[config.mk]
export PLATFORM = ihp-sg13g2
export DESIGN_NAME = dphy_tx_serializer_n
export DESIGN_NICKNAME = d
export VERILOG_FILES = /design/src/rtl/dphy_tx_serializer_n.sv
export SDC_FILE = /design/constraint.sdc
export NUM_CORES = 1
export LEC_CHECK = 0
export ABC_AREA = 1
export BUFFER_PORTS_ARGS = -buffer_cell sg13g2_buf_2
export CAP_MARGIN = 5
export CORE_MARGIN = 20
export CORE_UTILIZATION = 50
export DETAILED_ROUTE_END_ITERATION = 7
export MAX_ROUTING_LAYER = Metal4
export PLACE_DENSITY = 0.78
export SLEW_MARGIN = 20
export SYNTH_ARGS = -nofsm -noshare
export SYNTH_HDL_FRONTEND = slang
export SYNTH_SLANG_ARGS = --single-unit
[constraint.sdc]
create_clock -name TX_DDR_clk -period 1.2 [get_ports TX_DDR_clk]
set_clock_uncertainty 0.05 [all_clocks]
set_input_delay 0.24 -clock TX_DDR_clk [delete_from_list [all_inputs] [get_ports TX_DDR_clk]]
set_output_delay 0.24 -clock TX_DDR_clk [all_outputs]
set_load 0.05 [all_outputs]
[src/rtl/dphy_tx_serializer_n.sv]
// D-PHY TX HS serializer: parallel words in over valid/ready, OUT_W-bit slices
// out per clock, LSB-first or MSB-first, with a one-word hold buffer plus a
// bypass path so back-to-back words stream without idle cycles.
module dphy_tx_serializer_n #(
    parameter int unsigned DATA_W    = 8,
    parameter int unsigned OUT_W     = 2,
    parameter bit          MSB_FIRST = 1'b0
) (
    input  logic              TX_DDR_clk,
    input  logic              TX_rst,
    input  logic              Enable,
    input  logic              in_valid,
    input  logic [DATA_W-1:0] in_data,
    output logic              in_ready,
    output logic [OUT_W-1:0]  ser_out,
    output logic              ser_valid,
    output logic              byte_done,
    output logic              underrun
);

    localparam int unsigned SLOTS = DATA_W / OUT_W;
    localparam int unsigned CNT_W = (SLOTS > 1) ? $clog2(SLOTS) : 1;
    localparam logic [CNT_W-1:0] LAST_SLOT = CNT_W'(SLOTS - 1);

    typedef enum logic {
        IDLE  = 1'b0,
        SHIFT = 1'b1
    } state_t;

    state_t            state,     state_nxt;
    logic [DATA_W-1:0] shreg,     shreg_nxt;
    logic [DATA_W-1:0] hold_reg,  hold_reg_nxt;
    logic              hold_full, hold_full_nxt;
    logic [CNT_W-1:0]  slot_cnt,  slot_cnt_nxt;
    logic              underrun_nxt;

    logic              accept;
    logic              last_slot;
    logic [DATA_W-1:0] shreg_shifted;

    // Handshake and status outputs, combinational from registers and inputs
    always_comb begin
        in_ready  = Enable & ~hold_full & ~TX_rst;
        accept    = in_valid & in_ready;
        last_slot = (slot_cnt == LAST_SLOT);
        ser_valid = (state == SHIFT);
        byte_done = (state == SHIFT) & last_slot;
    end

    // Slice selection: first-transmitted bit always lands in ser_out[0]
    always_comb begin
        ser_out = '0;
        for (int unsigned i = 0; i < OUT_W; i++) begin
            if (MSB_FIRST) ser_out[i] = shreg[DATA_W-1-i];
            else           ser_out[i] = shreg[i];
        end
        if (MSB_FIRST) shreg_shifted = shreg << OUT_W;
        else           shreg_shifted = shreg >> OUT_W;
    end

    // Next-state logic: Enable low flushes; the last slice reloads from hold,
    // then from the bypass path, otherwise returns to IDLE with an underrun
    always_comb begin
        state_nxt     = state;
        shreg_nxt     = shreg;
        hold_reg_nxt  = hold_reg;
        hold_full_nxt = hold_full;
        slot_cnt_nxt  = slot_cnt;
        underrun_nxt  = 1'b0;

        if (!Enable) begin
            state_nxt     = IDLE;
            shreg_nxt     = '0;
            hold_full_nxt = 1'b0;
            slot_cnt_nxt  = '0;
        end else begin
            unique case (state)
                IDLE: begin
                    if (accept) begin
                        shreg_nxt    = in_data;
                        slot_cnt_nxt = '0;
                        state_nxt    = SHIFT;
                    end
                end
                SHIFT: begin
                    if (!last_slot) begin
                        shreg_nxt    = shreg_shifted;
                        slot_cnt_nxt = slot_cnt + CNT_W'(1);
                        if (accept) begin
                            hold_reg_nxt  = in_data;
                            hold_full_nxt = 1'b1;
                        end
                    end else if (hold_full) begin
                        shreg_nxt     = hold_reg;
                        hold_full_nxt = 1'b0;
                        slot_cnt_nxt  = '0;
                    end else if (accept) begin
                        shreg_nxt    = in_data;
                        slot_cnt_nxt = '0;
                    end else begin
                        shreg_nxt    = '0;
                        slot_cnt_nxt = '0;
                        state_nxt    = IDLE;
                        underrun_nxt = 1'b1;
                    end
                end
                default: state_nxt = IDLE;
            endcase
        end
    end

    // State register with asynchronous active-high reset
    always_ff @(posedge TX_DDR_clk or posedge TX_rst) begin
        if (TX_rst) begin
            state     <= IDLE;
            shreg     <= '0;
            hold_reg  <= '0;
            hold_full <= 1'b0;
            slot_cnt  <= '0;
            underrun  <= 1'b0;
        end else begin
            state     <= state_nxt;
            shreg     <= shreg_nxt;
            hold_reg  <= hold_reg_nxt;
            hold_full <= hold_full_nxt;
            slot_cnt  <= slot_cnt_nxt;
            underrun  <= underrun_nxt;
        end
    end

endmodule
# Yosys cells after proc, flatten, opt, wreduce, memory -nomap -nowiden
# Index checks and enable logic that the tools add are counted.
# classes
add_sub_neg	1
bitwise_logic	8
muxes	24
eq_ne	4
n_reduce_logical	2
# op_table
cell	count
$mux 8	5
$pmux 8 s2	1
$mux 1	13
$mux 2	3
$and 1x1->1	4
$not 1->1	4
$pmux 2 s2	1
$reduce_and 4->1	1
$ne 3x1->1 const B	1
$ne 3x3->1 const B	1
$add 2x1->2 const B	1
$eq 2x2->1 const B	1
$ne 2x1->1 const B	1
$pmux 1 s2	1
$reduce_and 2->1	1
# totals
word_cells	45
out_inout_bits	6
ff_bits	21
inputBits	12

# Logic depth before layout (Yosys ltp)
# Gate-level depths: netlist (run 1).
# depth
word_depth	9
depth_mapped	9
ltp_nobuf	8

# Least setup slack after synthesis (run 1)
# No wires, ideal clock.
# synth_path
path_type	register to register
start	register state, in the netlist ser_valid
end	register shreg[5]
setup_slack_ps	-90
arrival_time_ps	1123
setup_ps	118
synth_period_minus_slack_ps	1290
stages_incl_launch_ff	7
path_buffers	0
required_time_ps	1032
path_cell_list	dfrbpq_1 > inv_1 > nor2_1 > nand3_1 > nand2_1 > nand2_1 > nand2_1
# synth_between
elab_chain_len	3
elab_cells_between_ends	4
cone_classes	eq/ne: 1; mux: 2; bitwise: 1
# synth_rtl
element	line_no	source
start, declared	30	state_t state, state_nxt;
start signal, assigned	122	state <= state_nxt;
$not 1->1	n/a	
$pmux 8 s2	77	unique case (state)
$mux 8	71	if (!Enable) begin
end signal, assigned	123	shreg <= shreg_nxt;
end, declared	31	logic [DATA_W-1:0] shreg, shreg_nxt;
# Several ways; a longest one is shown, not always the timed one.
# A chain may end at the register's enable or synchronous reset.

# Worst setup path in the final report (run 1)
# layout_path
start	register hold_full
end	output in_ready
# layout_between
elab_chain_len	3
# layout_rtl
element	line_no	source
start, declared	33	logic hold_full, hold_full_nxt;
start signal, assigned	125	hold_full <= hold_full_nxt;
$not 1->1	43	in_ready = Enable & ~hold_full & ~TX_rst;
$and 1x1->1 (2 in series)	43	
end, declared	14	output logic in_ready,
# No other way between the ends.

==> metrics.yaml, run 1 <==
run_status:
  status: "finished clean"
power:
  seqPwrFrac_pct: 71.8
  leakage_nw: 92.9
  swShare_pct: 18.9
  p_comb_share_pct: 12.0
  p_switching_mw: 0.287
  peakVddDrop_mv: 6.29
  power_frac_clock_pct: 16.2
  power.density_nw_per_um2: 685
  p_int_mw: 1.23
die:
  die_w_um: 103
  dieArea_sq_um: 10500
  die_h_um: 103
  io_pins: 18
  num_rows: 15
  initial_core_util_pct: 55.3
  nWellTaps: 0
  coreArea_sq_um: 3540
job:
  cap_violations: 0
synthesis:
  synth_area_leaders: "dfrbpq_1 (53%), nand2_1 (14%), mux2_1 (6.5%)"
  ys_ff_latch: 21
  synth.avg_cell_area_sq_um: 16.0
  synth-main-ff-cell: "dfrbpq_1"
  ys_types: 21
  synth_top_area_share_pct: 52.6
  yosys.area.top_type: "dfrbpq_1"
  yosysWarnings: 1
  synth_nets: 134
  seq_area_frac_synth_pct: 52.6
  syn_inst: 122
  syn-cell-area_sq_um: 1960
placement:
  io_buffers: 17
  globalplace.congestion: 0.601
  dp_hpwl_mm: 2.70
grt:
  overflow: 0
  grt_max_degree: 9
  grt_pass1_wl_mm: 5.82
  track_usage_pct: 7.11
  first_global_vias: 969
  antenna_found_initial: 0
clock_network:
  cts_buffers: 5
  htreeDepth: 2
  max-clock-path-buffers: 2
  cts_hold_buf: 0
  clock_sinks: 21
  clkLatencyLatePin_ns: 0.20
  clk_pin_slew_ns: 0.07
  cts_tree: "done"
  root_buffer: "buf_2"
detailed_routing:
  wl_per_cell_um: 22.9
  ant_nets: 0
  wl_metal2_mm: 1.86
  via_per_inst: 5.67
  dr_wl_metal4_um: 110
  wl_metal3_mm: 1.52
  detail_route.wirelength_mm: 3.48
  vias: 862
  dr.pass1.iters: 4
  drc: 0
  drt_iter0_markers: 48
sta:
  rsz0062_at_grt: "false"
  clock.fmax_ghz: 0.915
  slew_headroom_pct: 88.8
  post-route-period-util_pct: 91.0
  finalHoldViolations: 0
  fin_crit_ns: 1.09
  setup_viol: 0
  setup_tns_ns: 0
  drv_fanout: 0
  worst_pin_slew_ns: 0.280
  hold_slack_ns: 0.173
  slew_violations: 0
cells_and_area:
  drive_above_1_share_pct: 25.7
  layout_common_cells: "nand2_1 (39), buf_2 (23), dfrbpq_1 (20)"
  area_growth_pct: 13.3
  antenna_cells: 0
  fillers: 192
  nNetsFinal: 163
  layout_commonest_cell: "nand2_1"
worst_setup_path:
  critPathLaunchType: "register"
  crit_required_ns: 0.91
  arrival_ns: 0.80
  cp-end-kind: "output port"
  critPathKind: "reg -> out"
  cp_max_fo: 7
worst_hold_path:
  hp-class: "in -> reg"
-- routing by layer --
metal   vias up  part of all wire, %  track usage [%]
Metal2      378                   53             12.7
Metal5        -                    0                -
Metal3       16                   44             8.04
Metal1      468                    -                -
Metal4        0                  3.2            0.320
-- metrics by stage --
step / cells / util, % / setup slack, ns / instance area [sq um] / total power, mW
2_1_floorplan: 122 / - / 0.0186 / 1960 / 1.23
3_3_place_gp: 144 / 60.5 / 0.111 / 2140 / 1.28
3_5_place_dp: 144 / 60.5 / 0.0867 / 2140 / 1.29
4_1_cts: 152 / 62.7 / 0.0144 / 2220 / 1.53
5_1_grt: 152 / 62.7 / 0.0329 / 2220 / 1.58
6_report: 152 / 62.7 / 0.107 / 2220 / 1.52
-- cells by family after synthesis --
logic type             Yosys count  synth area share, %
AND/OR/NAND/NOR                 66                 27.5
flip-flops                      21                 52.6
AO/OA/AOI/OAI                   15                 7.32
buffers and inverters           13                 6.12
multiplexers                     7                 6.49
-- area by class of cell --
type | instances | area, sq um | area share, %
multi-input combinational | 88 | 813 | 36.7
sequential | 21 | 1030 | 46.5
timing repair buffer | 26 | 245 | 11.0
clock buffer | 5 | 45.4 | 2.05
inverter | 9 | 67.1 | 3.03
clock inverter | 3 | 16.3 | 0.736
-- Yosys cell counts (3+ instances only) --
master,count
o21ai_1,8
inv_4,3
nor2_1,6
dfrbpq_1,21
nand2_1,39
a21oi_1,4
nor2_2,3
nor2b_1,6
nand2_2,4
mux2_1,7
inv_1,5
nand3_1,5
-- worst max-delay path, cell delays in order, from the launching register on --
cell and delay, ns:
dfrbpq_1 0.26, nor3_2 0.16, buf_2 0.18
-- power by group through the flow --
stage          logic [mW]  registers, mW  clock network (mW)
2_1_floorplan       0.129           1.10                   0
3_3_place_gp        0.177           1.11                   0
3_5_place_dp        0.182           1.11                   0
4_1_cts             0.184           1.09               0.256
5_1_grt             0.203           1.09               0.287
6_report            0.183           1.09               0.245
-- worst paths after layout --
kind / start / end / slack [ns] / cells after the start
worst min-delay path: in_data[3] / hold_reg[3]$_DFFE_PP0P_ / 0.17 / 3
max in group asynchronous: TX_rst / shreg[4]$_DFFE_PP0P_ / 0.44 / 3
worst min register to register: hold_reg[3]$_DFFE_PP0P_ / hold_reg[3]$_DFFE_PP0P_ / 0.25 / 2
worst max register to register: hold_full$_DFFE_PP0P_ / hold_reg[4]$_DFFE_PP0P_ / 0.15 / 6
min in group asynchronous: TX_rst / hold_reg[5]$_DFFE_PP0P_ / 0.35 / 2
worst max-delay path: hold_full$_DFFE_PP0P_ / in_ready / 0.11 / 2
-- timing repair --
action	in CTS	in global routing
gates resized for setup	3	0
setup endpoints to repair	1	1
pin swaps	0	1
setup buffers	0	1
Power figures use the tool's default switching activity.
==> inputs of run 2 (changes only) <==
--- a/config.mk
+++ b/config.mk
@@ -13,6 +13,8 @@
 export DETAILED_ROUTE_END_ITERATION = 7
 export MAX_ROUTING_LAYER = Metal4
 export PLACE_DENSITY = 0.78
+export RECOVER_POWER = 25
+export SKIP_CTS_REPAIR_TIMING = 1
 export SLEW_MARGIN = 20
 export SYNTH_ARGS = -nofsm -noshare
 export SYNTH_HDL_FRONTEND = slang
==> run 2 against run 1 <==
Net effect: die area unchanged; total power hardly changed; count of clock-buffer cells in the layout unchanged; critical path depth unchanged; flip-flop and latch count did not move; critical endpoint unchanged.
==> metrics.yaml, run 2 (synthesized netlist as in run 1, its figures left out) <==
run_status:
  status: "finished clean"
power:
  p_int_mw: 1.23
  swShare_pct: 18.9
  p_switching_mw: 0.287
  peakVddDrop_mv: 6.59
  power_frac_clock_pct: 16.2
  leakage_nw: 92.8
  p_comb_share_pct: 12.0
  power.density_nw_per_um2: 686
  seqPwrFrac_pct: 71.8
detailed_routing:
  drc: 0
  vias: 869
  dr_wl_metal4_um: 128
  drt_iter0_markers: 65
  via_per_inst: 5.72
  wl_per_cell_um: 22.8
  detail_route.wirelength_mm: 3.46
  dr.pass1.iters: 4
  wl_metal3_mm: 1.51
  ant_nets: 0
  wl_metal2_mm: 1.82
die:
  nWellTaps: 0
  io_pins: 18
  dieArea_sq_um: 10500
  die_w_um: 103
  num_rows: 15
  initial_core_util_pct: 55.3
  coreArea_sq_um: 3540
  die_h_um: 103
cells_and_area:
  nNetsFinal: 163
  antenna_cells: 0
  drive_above_1_share_pct: 24.3
  area_growth_pct: 13.1
  layout_common_cells: "nand2_1 (39), buf_2 (21), dfrbpq_1 (20)"
  layout_commonest_cell: "nand2_1"
  stdcell_count: 152
worst_hold_path:
  worstHoldStart: "in_data[3]"
  hp-class: "in -> reg"
clock_network:
  clk_pin_slew_ns: 0.07
  cts_buffers: 5
  htreeDepth: 2
  root_buffer: "buf_2"
  cts_tree: "done"
  clock_sinks: 21
  max-clock-path-buffers: 2
  clkLatencyLatePin_ns: 0.20
worst_setup_path:
  crit_chain: "nor3_2, buf_2"
  reg2reg_slack_ns: 0.15
  critPathKind: "reg -> out"
  timing.rr.start: "slot_cnt[0]$_DFFE_PP0P_"
  cp_max_fo: 7
  critPathMaxStageDelay_ns: 0.26
  cp-end-kind: "output port"
  arrival_ns: 0.80
  critPathLaunchType: "register"
  crit_slowest_cell: "dfrbpq_1"
  critical_path.startpoint: "hold_full$_DFFE_PP0P_"
  crit_required_ns: 0.91
sta:
  fin_crit_ns: 1.09
  slew_headroom_pct: 88.3
  finalHoldViolations: 0
  drv_fanout: 0
  post-route-period-util_pct: 91.1
  clock.fmax_ghz: 0.915
  setup_viol: 0
  setup_tns_ns: 0
  setup_slack_ns: 0.107
  hold_slack_ns: 0.172
  worst_pin_slew_ns: 0.294
  slew_violations: 0
  rsz0062_at_grt: "false"
placement:
  dp_hpwl_mm: 2.70
  place_ws_ns: 0.0867
  dp_cells: 144
  io_buffers: 17
  globalplace.congestion: 0.601
grt:
  track_usage_pct: 7.10
  grt_pass1_wl_mm: 5.80
  grt_max_degree: 9
  overflow: 0
  antenna_found_initial: 0
  first_global_vias: 965
job:
  cap_violations: 0
## run 2: cell count changes in the layout (fill, tap and decap cells not counted)
cell / change
buf_1: +2
buf_2: -2
## run 2: critical path, delay by kind of cell, from the launching register on
family	cells	cell delay [ns]
buffers and inverters	1	0.18
DFF	1	0.26
and+or+nand+nor	1	0.16
## run 2: final timing paths
kind / end / cells past startpoint
min reg2reg: hold_reg[3]$_DFFE_PP0P_ / 2
min in group asynchronous: hold_reg[5]$_DFFE_PP0P_ / 2
max reg2reg: shreg[2]$_DFFE_PP0P_ / 8
min: hold_reg[3]$_DFFE_PP0P_ / 3
max: in_ready / 2
max in group asynchronous: shreg[4]$_DFFE_PP0P_ / 3
## run 2: routing by layer
layer   vias to the layer above  track usage, %  share of wire, %
Metal1                      466               -                 -
Metal2                      380            12.7                53
Metal3                       23            8.00                44
Metal4                        0           0.320               3.7
Metal5                        -               -                 0
## run 2: per-stage QoR
step | total power, mW | utilization (%) | cell area (sq um)
after floorplan | 1.23 | - | 1960
after global placement | 1.28 | 60.5 | 2140
after detailed placement | 1.29 | 60.5 | 2140
after CTS | 1.53 | 62.2 | 2200
after global routing | 1.58 | 62.6 | 2210
final | 1.52 | 62.6 | 2210
## run 2: final cells by class
type                            instances  area (sq um)
Multi-Input combinational cell         88           813
Sequential cell                        21          1030
Clock buffer                            5          45.4
Inverter                                9          67.1
Clock inverter                          3          16.3
Timing Repair Buffer                   26           241
Fill cell                             194          1320
## run 2: power groups by stage
stage | registers (mW) | clock network (mW) | logic (mW)
floorplan | 1.10 | 0 | 0.129
global placement | 1.11 | 0 | 0.177
detailed placement | 1.11 | 0 | 0.182
CTS | 1.09 | 0.256 | 0.184
global route | 1.09 | 0.287 | 0.202
finish | 1.09 | 0.245 | 0.182
